$ cat src/rtl/usb_pkg.sv
// Shared USB receive-path definitions: PID encodings, packet classes and parser states.
package usb_pkg;

  localparam logic [3:0] PID_OUT   = 4'b0001;
  localparam logic [3:0] PID_IN    = 4'b1001;
  localparam logic [3:0] PID_SOF   = 4'b0101;
  localparam logic [3:0] PID_SETUP = 4'b1101;
  localparam logic [3:0] PID_DATA0 = 4'b0011;
  localparam logic [3:0] PID_DATA1 = 4'b1011;
  localparam logic [3:0] PID_ACK   = 4'b0010;
  localparam logic [3:0] PID_NAK   = 4'b1010;
  localparam logic [3:0] PID_STALL = 4'b1110;

  typedef enum logic [1:0] {CLS_TOKEN, CLS_DATA, CLS_HS, CLS_OTHER} pkt_class_t;

  typedef enum logic [2:0] {ST_IDLE, ST_TOKEN, ST_DATA, ST_HS, ST_DRAIN} rx_state_t;

  function automatic pkt_class_t pid_class(input logic [3:0] pid);
    case (pid)
      PID_OUT, PID_IN, PID_SETUP, PID_SOF: pid_class = CLS_TOKEN;
      PID_DATA0, PID_DATA1:                pid_class = CLS_DATA;
      PID_ACK, PID_NAK, PID_STALL:         pid_class = CLS_HS;
      default:                             pid_class = CLS_OTHER;
    endcase
  endfunction

  function automatic rx_state_t class_state(input pkt_class_t cls);
    case (cls)
      CLS_TOKEN: class_state = ST_TOKEN;
      CLS_DATA:  class_state = ST_DATA;
      CLS_HS:    class_state = ST_HS;
      default:   class_state = ST_DRAIN;
    endcase
  endfunction

endpackage

$ cat src/rtl/rx_byte_delay2.sv
// Two-entry byte delay line; a push into a full line shifts out the oldest byte,
// which keeps the final two bytes (the CRC16) of a data packet from ever leaving.
module rx_byte_delay2 (
  input  logic       clk48,
  input  logic       reset,
  input  logic       flush_i,
  input  logic       push_i,
  input  logic [7:0] din_i,
  output logic [1:0] count_o,
  output logic       emit_o,
  output logic [7:0] emit_byte_o
);

  logic [7:0] e0_q, e0_d, e1_q, e1_d;
  logic [1:0] cnt_q, cnt_d;

  always_ff @(posedge clk48) begin
    if (reset) begin
      e0_q  <= '0;
      e1_q  <= '0;
      cnt_q <= '0;
    end else begin
      e0_q  <= e0_d;
      e1_q  <= e1_d;
      cnt_q <= cnt_d;
    end
  end

  always_comb begin
    e0_d        = e0_q;
    e1_d        = e1_q;
    cnt_d       = cnt_q;
    emit_o      = 1'b0;
    emit_byte_o = e0_q;
    if (flush_i) begin
      cnt_d = 2'd0;
    end else if (push_i) begin
      case (cnt_q)
        2'd0: begin e0_d = din_i; cnt_d = 2'd1; end
        2'd1: begin e1_d = din_i; cnt_d = 2'd2; end
        default: begin
          emit_o = 1'b1;
          e0_d   = e1_q;
          e1_d   = din_i;
        end
      endcase
    end
  end

  assign count_o = cnt_q;

endmodule

$ cat src/rtl/rx_packet_parser.sv
// Classifies decoded USB packets and extracts token/SOF fields, handshake PIDs and
// CRC-stripped data payload with an end-of-data verdict.
module rx_packet_parser
  import usb_pkg::*;
#(
  parameter int MAX_DATA = 64,
  localparam int LEN_W   = $clog2(MAX_DATA + 1)
) (
  input  logic             clk48,
  input  logic             reset,
  input  logic             bus_reset,
  input  logic [7:0]       byte_in,
  input  logic             byte_in_valid,
  input  logic [3:0]       packet_kind,
  input  logic             packet_kind_valid,
  input  logic             packet_valid,
  input  logic             packet_eop,
  output logic             token_valid,
  output logic [3:0]       token_pid,
  output logic [6:0]       token_addr,
  output logic [3:0]       token_endp,
  output logic             sof_valid,
  output logic [10:0]      frame_num,
  output logic [3:0]       data_pid,
  output logic [7:0]       data_byte,
  output logic             data_byte_valid,
  output logic             data_done,
  output logic             data_ok,
  output logic [LEN_W-1:0] data_len,
  output logic             hs_valid,
  output logic [3:0]       hs_pid,
  output logic             rx_error
);

  rx_state_t        state_q, state_d;
  logic [3:0]       pid_q, pid_d;
  logic [7:0]       cnt_q, cnt_d;
  logic [7:0]       byte0_q, byte0_d, byte1_q, byte1_d;
  logic             overflow_q, overflow_d;
  logic             token_valid_q, token_valid_d, sof_valid_q, sof_valid_d;
  logic             hs_valid_q, hs_valid_d, rx_error_q, rx_error_d;
  logic             data_done_q, data_done_d, data_ok_q, data_ok_d;
  logic             data_byte_valid_q, data_byte_valid_d;
  logic [7:0]       data_byte_q, data_byte_d;
  logic [3:0]       token_pid_q, token_pid_d, data_pid_q, data_pid_d, hs_pid_q, hs_pid_d;
  logic [6:0]       token_addr_q, token_addr_d;
  logic [3:0]       token_endp_q, token_endp_d;
  logic [10:0]      frame_num_q, frame_num_d;
  logic [LEN_W-1:0] data_len_q, data_len_d;

  logic             dl_flush, dl_push, dl_emit;
  logic [1:0]       dl_count;
  logic [7:0]       dl_byte;
  logic             in_packet;
  logic [3:0]       cur_pid;
  pkt_class_t       cur_cls;
  logic [7:0]       eval_cnt;
  logic             eval_ovf;

  rx_byte_delay2 u_delay (
    .clk48       (clk48),
    .reset       (reset),
    .flush_i     (dl_flush),
    .push_i      (dl_push),
    .din_i       (byte_in),
    .count_o     (dl_count),
    .emit_o      (dl_emit),
    .emit_byte_o (dl_byte)
  );

  always_ff @(posedge clk48) begin
    if (reset) state_q <= ST_IDLE;
    else       state_q <= state_d;
  end

  always_comb begin
    state_d = state_q;
    if (bus_reset)
      state_d = ST_IDLE;
    else if (state_q == ST_IDLE) begin
      if (packet_kind_valid && !packet_eop)
        state_d = class_state(pid_class(packet_kind));
    end else if (packet_eop)
      state_d = ST_IDLE;
  end

  // A PID and eop in the same IDLE cycle is a zero-byte packet evaluated on the spot.
  assign in_packet = (state_q != ST_IDLE);
  assign cur_pid   = in_packet ? pid_q : packet_kind;
  assign cur_cls   = pid_class(cur_pid);
  assign eval_cnt  = in_packet ? cnt_q : 8'd0;
  assign eval_ovf  = in_packet && overflow_q;

  always_comb begin
    pid_d = pid_q;  cnt_d = cnt_q;  byte0_d = byte0_q;  byte1_d = byte1_q;
    overflow_d = overflow_q;
    token_valid_d = 1'b0;  sof_valid_d = 1'b0;  hs_valid_d = 1'b0;
    rx_error_d = 1'b0;  data_done_d = 1'b0;  data_byte_valid_d = 1'b0;
    data_ok_d = data_ok_q;  data_byte_d = data_byte_q;
    token_pid_d = token_pid_q;  token_addr_d = token_addr_q;  token_endp_d = token_endp_q;
    frame_num_d = frame_num_q;  data_pid_d = data_pid_q;  hs_pid_d = hs_pid_q;
    data_len_d = data_len_q;
    dl_flush = bus_reset || !in_packet;
    dl_push  = 1'b0;
    if (bus_reset) begin
      cnt_d      = 8'd0;
      overflow_d = 1'b0;
    end else begin
      if (!in_packet && packet_kind_valid) begin
        pid_d      = packet_kind;
        cnt_d      = 8'd0;
        overflow_d = 1'b0;
        if (cur_cls == CLS_DATA) begin
          data_pid_d = packet_kind;
          data_len_d = '0;
        end
      end
      if (in_packet && byte_in_valid && !packet_eop) begin
        if (cnt_q != 8'hFF) cnt_d = cnt_q + 8'd1;
        if (state_q == ST_TOKEN && cnt_q == 8'd0) byte0_d = byte_in;
        if (state_q == ST_TOKEN && cnt_q == 8'd1) byte1_d = byte_in;
        if (state_q == ST_DATA) begin
          dl_push = 1'b1;
          if (dl_emit && dl_count == 2'd2) begin
            if (data_len_q == LEN_W'(MAX_DATA)) begin
              overflow_d = 1'b1;
            end else begin
              data_byte_valid_d = 1'b1;
              data_byte_d       = dl_byte;
              data_len_d        = data_len_q + 1'b1;
            end
          end
        end
      end
      if (packet_eop && (in_packet || packet_kind_valid)) begin
        case (cur_cls)
          CLS_TOKEN: begin
            if (packet_valid && eval_cnt == 8'd2) begin
              if (cur_pid == PID_SOF) begin
                sof_valid_d = 1'b1;
                frame_num_d = {byte1_q[2:0], byte0_q};
              end else begin
                token_valid_d = 1'b1;
                token_pid_d   = cur_pid;
                token_addr_d  = byte0_q[6:0];
                token_endp_d  = {byte1_q[2:0], byte0_q[7]};
              end
            end else begin
              rx_error_d = 1'b1;
            end
          end
          CLS_DATA: begin
            data_done_d = 1'b1;
            data_ok_d   = packet_valid && (eval_cnt >= 8'd2) && !eval_ovf;
          end
          CLS_HS: begin
            if (eval_cnt == 8'd0) begin
              hs_valid_d = 1'b1;
              hs_pid_d   = cur_pid;
            end else begin
              rx_error_d = 1'b1;
            end
          end
          default: rx_error_d = 1'b1;
        endcase
      end else if (packet_eop) begin
        rx_error_d = 1'b1;
      end
    end
  end

  always_ff @(posedge clk48) begin
    if (reset) begin
      pid_q <= '0;  cnt_q <= '0;  byte0_q <= '0;  byte1_q <= '0;  overflow_q <= 1'b0;
      token_valid_q <= 1'b0;  sof_valid_q <= 1'b0;  hs_valid_q <= 1'b0;  rx_error_q <= 1'b0;
      data_done_q <= 1'b0;  data_ok_q <= 1'b0;  data_byte_valid_q <= 1'b0;  data_byte_q <= '0;
      token_pid_q <= '0;  token_addr_q <= '0;  token_endp_q <= '0;  frame_num_q <= '0;
      data_pid_q <= '0;  hs_pid_q <= '0;  data_len_q <= '0;
    end else begin
      pid_q <= pid_d;  cnt_q <= cnt_d;  byte0_q <= byte0_d;  byte1_q <= byte1_d;
      overflow_q <= overflow_d;
      token_valid_q <= token_valid_d;  sof_valid_q <= sof_valid_d;
      hs_valid_q <= hs_valid_d;  rx_error_q <= rx_error_d;
      data_done_q <= data_done_d;  data_ok_q <= data_ok_d;
      data_byte_valid_q <= data_byte_valid_d;  data_byte_q <= data_byte_d;
      token_pid_q <= token_pid_d;  token_addr_q <= token_addr_d;  token_endp_q <= token_endp_d;
      frame_num_q <= frame_num_d;  data_pid_q <= data_pid_d;  hs_pid_q <= hs_pid_d;
      data_len_q <= data_len_d;
    end
  end

  assign token_valid     = token_valid_q;
  assign token_pid       = token_pid_q;
  assign token_addr      = token_addr_q;
  assign token_endp      = token_endp_q;
  assign sof_valid       = sof_valid_q;
  assign frame_num       = frame_num_q;
  assign data_pid        = data_pid_q;
  assign data_byte       = data_byte_q;
  assign data_byte_valid = data_byte_valid_q;
  assign data_done       = data_done_q;
  assign data_ok         = data_ok_q;
  assign data_len        = data_len_q;
  assign hs_valid        = hs_valid_q;
  assign hs_pid          = hs_pid_q;
  assign rx_error        = rx_error_q;

endmodule

$ cat config.mk
export PLATFORM = asap7
export DESIGN_NAME = rx_packet_parser
export DESIGN_NICKNAME = d
export VERILOG_FILES = /design/src/rtl/usb_pkg.sv /design/src/rtl/rx_byte_delay2.sv /design/src/rtl/rx_packet_parser.sv
export SDC_FILE = /design/constraint.sdc
export NUM_CORES = 1
export LEC_CHECK = 0
export BUFFER_PORTS_ARGS = -buffer_cell BUFx2_ASAP7_75t_R
export CAP_MARGIN = 20
export CORE_ASPECT_RATIO = 1.1
export CORE_MARGIN = 1
export CORE_UTILIZATION = 41
export CORNER = WC
export DETAILED_ROUTE_END_ITERATION = 12
export PLACE_DENSITY_LB_ADDON = 0.05
export SYNTH_ARGS = -nofsm -noshare
export SYNTH_HDL_FRONTEND = slang
export SYNTH_SLANG_ARGS = --single-unit
$ cat constraint.sdc
# times in ps, capacitances in fF
create_clock -name clk48 -period 1285 [get_ports clk48]
set_input_delay 257 -clock clk48 [delete_from_list [all_inputs] [get_ports clk48]]
set_output_delay 257 -clock clk48 [all_outputs]
set_load 0.5 [all_outputs]
==> flow_summary.json, run 1 <==
{
  "syn2layout_area_growth_pct": 2.872,
  "port_buffers": 74,
  "dp_slack_ps": 598.4,
  "io_pins": 75,
  "cts_hold_buf": 0,
  "cts_setup_buffers": 0,
  "wl_per_cell_um": 1.986,
  "cts_buffers": 9,
  "finalCriticalPeriod_ps": 581.3,
  "worst_setup_path_start_kind": "primary input",
  "maxCapViolCount": 0,
  "worstPathRequired_ps": 1358,
  "insertion_delay_ps": 98,
  "avgSynthCellArea_um2": 0.1185,
  "yosysTopAreaCellShare": 0.3919,
  "antenna_cells": 0,
  "critical_path_class": "in2reg",
  "cts.sinks": 101,
  "comb_power_share": 0.067,
  "utilization": 0.4284,
  "switching_share": 0.2338,
  "tns_ps": 0,
  "initial_core_util": 0.4164,
  "postLayoutSetupSlackWorst_ps": 703.7,
  "yosysSeqAreaShare": 0.3919,
  "cp_max_fo": 11,
  "drive_gt1_frac": 0.3225,
  "total_power_mw": 0.1306,
  "cts.htree.levels": 3,
  "fmax_mhz": 1720,
  "synth_area_leader_cell": "DFFHQNx1",
  "core_area_um2": 180.4,
  "overflow": 0,
  "grt_util_all_layers": 0.07198,
  "syn_inst": 634,
  "num_vias": 5008,
  "final_nets": 631,
  "pwr-share-seq": 0.566,
  "vias_per_cell": 6.946,
  "drcViolationCount": 0,
  "internal-power_mw": 0.09901,
  "synth_cell_types": 31,
  "ant_nets": 0,
  "ys_warn_count": 1,
  "syn_area_um2": 75.15,
  "synth-seq-cells": 101,
  "cts.clk_slew.worst_paths_ps": 43,
  "slew_headroom": 0.2205,
  "cp.arrival_ps": 655,
  "hold_viol_final": 0,
  "finalWirelength_um": 1432,
  "slew_violations": 0,
  "fin_area_um2": 77.30,
  "synthTopCellsByArea": "DFFHQNx1, OA211x2, BUFx2, INVx1, NAND2x1",
  "clockBufferDepth": 2,
  "power.share.clock": 0.367,
  "cts_tree": "built",
  "dpl-instance-area_um2": 75.17,
  "routabilityCongestion": 0.5384,
  "fp.dieW_um": 14.91,
  "cts_resized": 0,
  "grt_pass1_vias": 4612,
  "hold_class": "reg2reg",
  "fin_crit_sh": 0.4524,
  "rsz0062_at_grt": "no",
  "initialDrtViolationCount": 163,
  "dr.pass1.iters": 4,
  "num_rows": 52,
  "clockRootBuffer": "BUFx4",
  "syn_nets": 653,
  "grt_max_degree": 52,
  "cp-end-kind": "flip-flop",
  "placed_cells": 705,
  "dpl.hpwl_um": 1046,
  "ir_drop_mv": 0.5560,
  "p_leak_nw": 1044,
  "skew_ps": 8.234,
  "die_area_um2": 241.5,
  "layoutNonFillerInstCount": 721,
  "pwr_density_cell_mw_per_mm2": 1689,
  "tightestPinTransition_ps": 249.4,
  "setup_viol": 0,
  "grt_pass1_wl_um": 2254,
  "hold_slack_ps": 81.08,
  "status": "finished, final reports clean",
  "p_sw_mw": 0.03054,
  "fill_cells": 972,
  "dieHeight_um": 16.20
}
-- area by class of cell --
class | count | area, um2 | share of cell area
multi-input combinational | 322 | 32.69 | 0.4229
sequential | 101 | 29.45 | 0.3810
timing repair buffer | 75 | 5.468 | 0.07073
inverter | 103 | 4.534 | 0.05866
tap | 104 | 3.033 | 0.03923
clock buffer | 14 | 1.910 | 0.02471
clock inverter | 2 | 0.2187 | 0.002829
-- cell families (layout without fill, tap and decap cells) --
| group | Yosys count | count (layout) | share of synthesized area |
|---|---|---|---|
| flip-flops | 101 | 101 | 0.3919 |
| AND/OR/NAND/NOR | 179 | 179 | 0.2206 |
| AO/OA/AOI/OAI | 143 | 143 | 0.2144 |
| buffers and inverters | 211 | 194 | 0.1731 |
-- sequential cells by signal, indices dropped and copies added (netlist names), 2 cells and up --
| name | count |
|---|---|
| token_endp | 4 |
| hs_pid | 4 |
| data_byte | 8 |
| token_pid | 4 |
| u_delay.emit_byte_o | 8 |
| data_len | 7 |
| cnt_q | 8 |
| byte1_q | 3 |
| byte0_q | 8 |
| pid_q | 4 |
| u_delay.count_o | 2 |
| data_pid | 4 |
| token_addr | 7 |
| state_q | 3 |
| u_delay.e1_q | 8 |
| frame_num | 11 |
-- critical path: stages --
cell     delay, ps
BUFx2           46
INVx1           55
OA211x2         60
AND5x1          78
AND3x1          93
OA211x2         63
-- synthesized netlist by cell type --
cell type  number
AND2x2         16
AND3x1         14
AND3x2          1
AND4x1          5
AND5x1          8
AO211x2         1
AO21x1         32
AO221x1         1
AO31x2          1
AO32x1          8
AOI211x1        2
AOI21x1         7
AOI22x1         2
BUFx2          82
BUFx3          22
BUFx6f          4
DFFHQNx1      101
INVx1         102
INVx2           1
NAND2x1        51
NAND3x1         1
NOR2x1         18
NOR3x1          2
OA211x2        66
OA21x2         11
OAI21x1         9
OAI22x1         3
OR2x2          10
OR3x1          35
OR4x1          10
OR5x1           8
-- per-layer routing --
metal | vias up | global-route usage | wire length [um]
M1 | 2017 | - | -
M2 | 2735 | 0.1624 | 612
M3 | 200 | 0.1455 | 704
M4 | 56 | 0.01583 | 64
M5 | 0 | 0.02658 | 51
M6 | 0 | 0 | 0
M7 | - | 0 | 0
-- power by group through the flow --
stage	clock network, mW	logic [mW]	registers [mW]
floorplan	0	0.00749	0.0771
global placement	0	0.00881	0.0772
detailed placement	0	0.00880	0.0772
CTS	0.0491	0.00883	0.0739
global route	0.0512	0.00925	0.0739
finish	0.0480	0.00873	0.0739
-- cell usage in the layout (no fill, tap or decap), drive strengths merged, types with 3 or more instances in the layout --
master	synthesis	layout
OR2	10	10
OA21	11	11
OR4	10	10
NAND2	51	51
AO32	8	8
AO21	32	32
DFFHQN	101	101
AND5	8	8
OA211	66	66
BUF	108	89
INV	103	105
AOI21	7	7
AND3	15	15
AND4	5	5
OR3	35	35
AND2	16	16
OAI22	3	3
OR5	8	8
NOR2	18	18
OAI21	9	9
-- path summary, 6_finish.rpt --
path / startpoint / endpoint / slack, ps / depth (start not counted)
max: bus_reset / frame_num[0]$_SDFFE_PP0P_ / 704 / 6
min reg2reg: hs_pid[0]$_SDFFE_PP0P_ / hs_pid[0]$_SDFFE_PP0P_ / 81 / 1
min: hs_pid[0]$_SDFFE_PP0P_ / hs_pid[0]$_SDFFE_PP0P_ / 81 / 1
max reg2reg: state_q[0]$_SDFFE_PP0P_ / frame_num[0]$_SDFFE_PP0P_ / 708 / 5
Power figures use the tool's default switching activity.
==> inputs of run 2 (changes only) <==
==> constraint.sdc (replaced) <==
# times in ps, capacitances in fF
create_clock -name clk48 -period 550 [get_ports clk48]
set_input_delay 110 -clock clk48 [delete_from_list [all_inputs] [get_ports clk48]]
set_output_delay 110 -clock clk48 [all_outputs]
set_load 0.5 [all_outputs]
==> run 2 against run 1 <==
Net effect: power rose to 2.5 times the previous value; core utilization rose by 1.2 points; die area did not move; global-route usage rose by 0.25 points; final area rose by 2.9%; non-clock buffer count rose by 15; count of clock-buffer cells in the layout fell by 2; critical path depth did not move; final cell count rose by 2.1%; register-to-register slack got worse by 670 ps; critical endpoint is now token_addr[3]$_SDFFE_PP0P_; largest cell class unchanged; highest routed layer unchanged.
==> flow_summary.json, run 2 (same netlist as run 1, synthesis figures left out) <==
{
  "pwr_density_cell_mw_per_mm2": 4122,
  "clockBufferDepth": 2,
  "mostFrequentLayoutCells": "INVx1, DFFHQNx1, BUFx2, OA211x2, NAND2x1",
  "worstPathRequired_ps": 628,
  "vias_per_cell": 6.852,
  "antenna_cells": 0,
  "fp.dieW_um": 14.91,
  "grt_max_degree": 36,
  "num_rows": 52,
  "grt_pass1_wl_um": 2322,
  "largest_reg_flops": 11,
  "dieHeight_um": 16.20,
  "routabilityCongestion": 0.5458,
  "worst_setup_path_start_kind": "flip-flop",
  "cts.clk_slew.worst_paths_ps": 46,
  "dr.pass1.iters": 4,
  "cts.sinks": 101,
  "grt_pass1_vias": 4752,
  "cts_tree": "built",
  "skew_ps": 7.660,
  "status": "finished, final reports clean",
  "cp_max_fo": 13,
  "fmax_mhz": 1964,
  "total_power_mw": 0.3278,
  "maxCapViolCount": 0,
  "cts.htree.levels": 3,
  "max_stage_delay_ps": 124,
  "path_cells": "NAND3x1, BUFx2, AND3x1, AO21x1, AND3x2, OA211x2",
  "grt_use_m3": 0.1498,
  "r2r_start": "state_q[2]$_SDFFE_PP0P_",
  "p_leak_nw": 1084,
  "die_area_um2": 241.5,
  "clockRootBuffer": "BUFx4",
  "grt-busiest-layer": "M2",
  "hold_slack_ps": 35.22,
  "hold_viol_final": 0,
  "drive_gt1_frac": 0.3418,
  "tightestPinTransition_ps": 230.1,
  "overflow": 0,
  "drcViolationCount": 0,
  "slew_headroom": 0.2809,
  "critical_path_class": "reg2reg",
  "m2_usage": 0.1701,
  "cts_resized": 0,
  "dpl.hpwl_um": 1083,
  "cp.arrival_ps": 588,
  "syn2layout_area_growth_pct": 5.841,
  "wl_per_cell_um": 1.981,
  "setup_viol": 0,
  "cp_slowest_cell": "DFFHQNx1",
  "num_vias": 5043,
  "cts_hold_buf": 0,
  "port_buffers": 74,
  "core_area_um2": 180.4,
  "ant_nets": 0,
  "fill_cells": 968,
  "finalWirelength_um": 1458,
  "cp-end-kind": "flip-flop",
  "rsz0062_at_grt": "no",
  "initialDrtViolationCount": 106,
  "slew_violations": 0,
  "final_nets": 646,
  "gr-usage-m4": 0.01632,
  "io_pins": 75,
  "fin_crit_sh": 0.9259,
  "hold_class": "in2reg",
  "cts_setup_buffers": 0,
  "grt_util_all_layers": 0.07450,
  "tns_ps": 0,
  "finalCriticalPeriod_ps": 509.3,
  "cts_buffers": 9,
  "hp-start": "packet_eop",
  "ir_drop_mv": 1.512,
  "insertion_delay_ps": 99,
  "initial_core_util": 0.4164,
  "critPathLaunch": "state_q[2]$_SDFFE_PP0P_"
}
run 2: cell type report:
| cell class | instances | area, um2 | share of cell area |
|---|---|---|---|
| clock buffers | 12 | 2.231 | 0.02805 |
| flip-flops and latches | 101 | 29.45 | 0.3703 |
| clock inverters | 4 | 0.8748 | 0.01100 |
| inverters | 103 | 4.534 | 0.05701 |
| multi-input cells | 322 | 32.72 | 0.4114 |
| well taps | 104 | 3.033 | 0.03813 |
| repair buffers | 90 | 6.692 | 0.08414 |
run 2: worst max-delay path, delay by kind of cell, from the launching register on:
kind	cells	cell delay (ps)
AND/OR/NAND/NOR	3	186
flip-flops	1	124
AO/OA/AOI/OAI	2	106
buffers and inverters	1	69
run 2: path summary, 6_finish.rpt:
path,slack (ps),cells past startpoint,to
max,41,6,token_addr[3]$_SDFFE_PP0P_
min,35,2,state_q[2]$_SDFFE_PP0P_
max reg2reg,41,6,token_addr[3]$_SDFFE_PP0P_
min reg2reg,80,1,hs_pid[0]$_SDFFE_PP0P_
run 2: where the power goes:
group / switching (mW) / internal (mW) / total (mW) / leakage [nW]
Sequential: 0.000987 / 0.171 / 0.172 / 254
Clock: 0.0644 / 0.0705 / 0.135 / 52.1
Combinational: 0.0120 / 0.00775 / 0.0205 / 778
Total: 0.0774 / 0.249 / 0.328 / 1080
run 2: metal layers:
metal | wire, um | vias to the layer above
M7 | 0 | -
M6 | 0 | 0
M5 | 53 | 0
M4 | 74 | 59
M3 | 718 | 204
M2 | 612 | 2733
M1 | - | 2047
run 2: stage by stage:
stage                     instance area, um2  setup slack [ps]  instances  utilization
final                                  79.53             40.75        736       0.4408
after CTS                              79.50             10.71        736       0.4406
after global routing                   79.53             22.34        736       0.4408
after detailed placement               76.40             16.95        720       0.4234
after floorplan                        75.15             44.86        634            -
after global placement                 76.40             25.75        720       0.4234
==> inputs of run 3 (changes only) <==
--- a/config.mk
+++ b/config.mk
@@ -5,6 +5,7 @@
 export SDC_FILE = /design/constraint.sdc
 export NUM_CORES = 1
 export LEC_CHECK = 0
+export ABC_AREA = 1
 export BUFFER_PORTS_ARGS = -buffer_cell BUFx2_ASAP7_75t_R
 export CAP_MARGIN = 20
 export CORE_ASPECT_RATIO = 1.1
@@ -13,6 +14,7 @@
 export CORNER = WC
 export DETAILED_ROUTE_END_ITERATION = 12
 export PLACE_DENSITY_LB_ADDON = 0.05
+export REMOVE_ABC_BUFFERS = 1
 export SYNTH_ARGS = -nofsm -noshare
 export SYNTH_HDL_FRONTEND = slang
 export SYNTH_SLANG_ARGS = --single-unit
==> run 3 against run 2 <==
Net effect: synthesized cell count down 1.4%; first-iteration DRC count increased by 6.6%; sequential cell count unchanged; clock power decreased by 35%; register-to-register slack worse by 19 ps.
==> flow_summary.json, run 3 <==
{
  "status": "finished, final reports clean",
  "fill_cells": 1031,
  "port_buffers": 74,
  "final_nets": 711,
  "grt_pass1_wl_um": 2317,
  "cp_slowest_cell": "DFFHQNx1",
  "final_common_cell": "INVx1",
  "finalWirelength_um": 1424,
  "cts_buffers": 9,
  "tightestPinTransition_ps": 246.6,
  "regArea_um2": 29.45,
  "synth.most_common_cell": "INVx1",
  "num_rows": 52,
  "insertion_delay_ps": 98,
  "wirelength_m2_um": 579,
  "total_power_mw": 0.2951,
  "critical_path_class": "reg2reg",
  "p_leak_nw": 1072,
  "reg2reg_slack_ps": 22,
  "slew_violations": 0,
  "drcViolationCount": 0,
  "grt_pass1_vias": 4909,
  "synthArstFlopShare": 0,
  "ys_warn_count": 1,
  "drive_gt1_frac": 0.2902,
  "yosysTopAreaCellShare": 0.3826,
  "io_pins": 75,
  "dpl.hpwl_um": 1082,
  "syn_area_um2": 76.97,
  "multiInputGateArea_um2": 39.48,
  "dr.pass1.iters": 3,
  "setup_viol": 0,
  "initial_core_util": 0.4212,
  "ant_nets": 0,
  "wl_per_cell_um": 1.780,
  "slew_headroom": 0.2295,
  "syn2layout_area_growth_pct": 11.06,
  "synth-seq-cells": 101,
  "worst_setup_path_start_kind": "flip-flop",
  "maxCapViolCount": 0,
  "tns_ps": 0,
  "overflow": 0,
  "synth_area_leader_cell": "DFFHQNx1",
  "cts.clk_slew.worst_paths_ps": 45,
  "grt_util_all_layers": 0.07280,
  "ir_drop_mv": 1.067,
  "antenna_cells": 0,
  "hold_slack_ps": 34.97,
  "yosysSeqAreaShare": 0.3826,
  "fmax_mhz": 1894,
  "clockRootBuffer": "BUFx4",
  "core_area_um2": 182.7,
  "num_vias": 5016,
  "finalCriticalPeriod_ps": 528.0,
  "grt_max_degree": 49,
  "synthTopCellsByArea": "DFFHQNx1, AOI21x1, INVx1, OA21x2, OAI21x1",
  "cpMostUsedCell": "NAND2x1",
  "fin_area_um2": 85.48,
  "path_cells": "AND2x2, NAND2x2, OAI21x1, BUFx2, NAND2x1, NOR2x1, NAND2x1, INVx2, NAND2x1, AND3x1",
  "cp.arrival_ps": 605,
  "pwr_density_cell_mw_per_mm2": 3452,
  "wl_m3_um": 720,
  "cts.sinks": 101,
  "utilization": 0.4678,
  "fin_crit_sh": 0.9599,
  "syn_inst": 625,
  "routabilityCongestion": 0.5205,
  "clockBufferDepth": 2,
  "dpl-instance-area_um2": 83.84,
  "max_stage_delay_ps": 105,
  "fp.dieW_um": 15.06,
  "dieHeight_um": 16.37,
  "die_area_um2": 246.6,
  "synth_common_cells": "INVx1, DFFHQNx1, AOI21x1",
  "wl_m4_um": 69,
  "hold_viol_final": 0,
  "initialDrtViolationCount": 113,
  "cp-end-kind": "flip-flop",
  "largest_reg_flops": 11,
  "rsz0062_at_grt": "yes",
  "mostFrequentLayoutCells": "INVx1, DFFHQNx1, BUFx2, AOI21x1, OA21x2",
  "synth_top_flop_cell": "DFFHQNx1",
  "cts_tree": "built",
  "skew_ps": 7.150,
  "avgSynthCellArea_um2": 0.1231,
  "worstPathRequired_ps": 627,
  "vias_per_cell": 6.270,
  "synth_cell_types": 31,
  "hold_class": "in2reg",
  "cts.htree.levels": 3,
  "cp_max_fo": 13
}
run 3: cell types whose count changed in the layout (fill, tap and decap cells not counted), moves of 9 or more:
| cell | previous run | this run |
|---|---|---|
| NAND3x1 | 1 | 14 |
| OR2x2 | 10 | 1 |
| OA21x2 | 11 | 51 |
| AO21x1 | 32 | 19 |
| INVx1 | 101 | 120 |
| AOI21x1 | 7 | 68 |
| OR3x1 | 35 | 12 |
| OAI21x1 | 9 | 39 |
| NOR2x1 | 18 | 40 |
| OA211x2 | 66 | 4 |
run 3: final timing paths:
| path | start | to | cells past startpoint |
|---|---|---|---|
| max | state_q[2]$_SDFFE_PP0P_ | hs_pid[0]$_SDFFE_PP0P_ | 10 |
| min | reset | byte1_q[1]$_SDFFE_PP0P_ | 2 |
| max reg2reg | state_q[2]$_SDFFE_PP0P_ | hs_pid[0]$_SDFFE_PP0P_ | 10 |
| min reg2reg | data_pid[1]$_SDFFE_PP0P_ | data_pid[1]$_SDFFE_PP0P_ | 1 |
run 3: final cells by class:
cell class | count | area share
multi-input combinational | 369 | 0.4619
clock buffer | 10 | 0.01211
timing repair buffer | 88 | 0.07743
clock inverter | 5 | 0.005117
sequential | 101 | 0.3445
inverter | 123 | 0.06345
tap | 104 | 0.03548
run 3: critical path, delay by kind of cell, from the launching register on:
family	cells	cell delay [ps]
and+or+nand+nor	7	276
buffers and inverters	2	75
AOI/OAI and AO/OA	1	50
DFF	1	105
run 3: metal layers:
metal,GRT usage,vias to the layer above,part of all wire
M7,0,-,0
M6,0,0,0
M5,0.02634,0,0.038
M4,0.01820,55,0.048
M3,0.1524,152,0.51
M2,0.1568,2688,0.41
M1,-,2121,-
run 3: cell families after synthesis:
logic type,after synthesis,share of synthesized area
AND/OR/NAND/NOR,172,0.2199
AO/OA/AOI/OAI,191,0.2805
flip-flops,101,0.3826
buffers and inverters,155,0.1044
XOR/XNOR,6,0.01250
run 3: power by group:
part / internal (mW) / total [mW] / switching (mW)
Combinational: 0.0116 / 0.0339 / 0.0215
Clock: 0.0298 / 0.0883 / 0.0585
Sequential: 0.172 / 0.173 / 0.000939
run 3: what timing repair did:
| action | in CTS | in global routing |
|---|---|---|
| resized for setup | 0 | 2 |
| setup buffers | 0 | 2 |
| endpoints found under the setup margin | 0 | 24 |
| hold buffers | 0 | 0 |
run 3: metrics by stage:
step                      cells  worst slack, ps
after floorplan             593           -62.31
after global routing        800           -6.238
after detailed placement    783            20.87
after global placement      783            32.50
final                       800            22.05
after CTS                   798            13.98
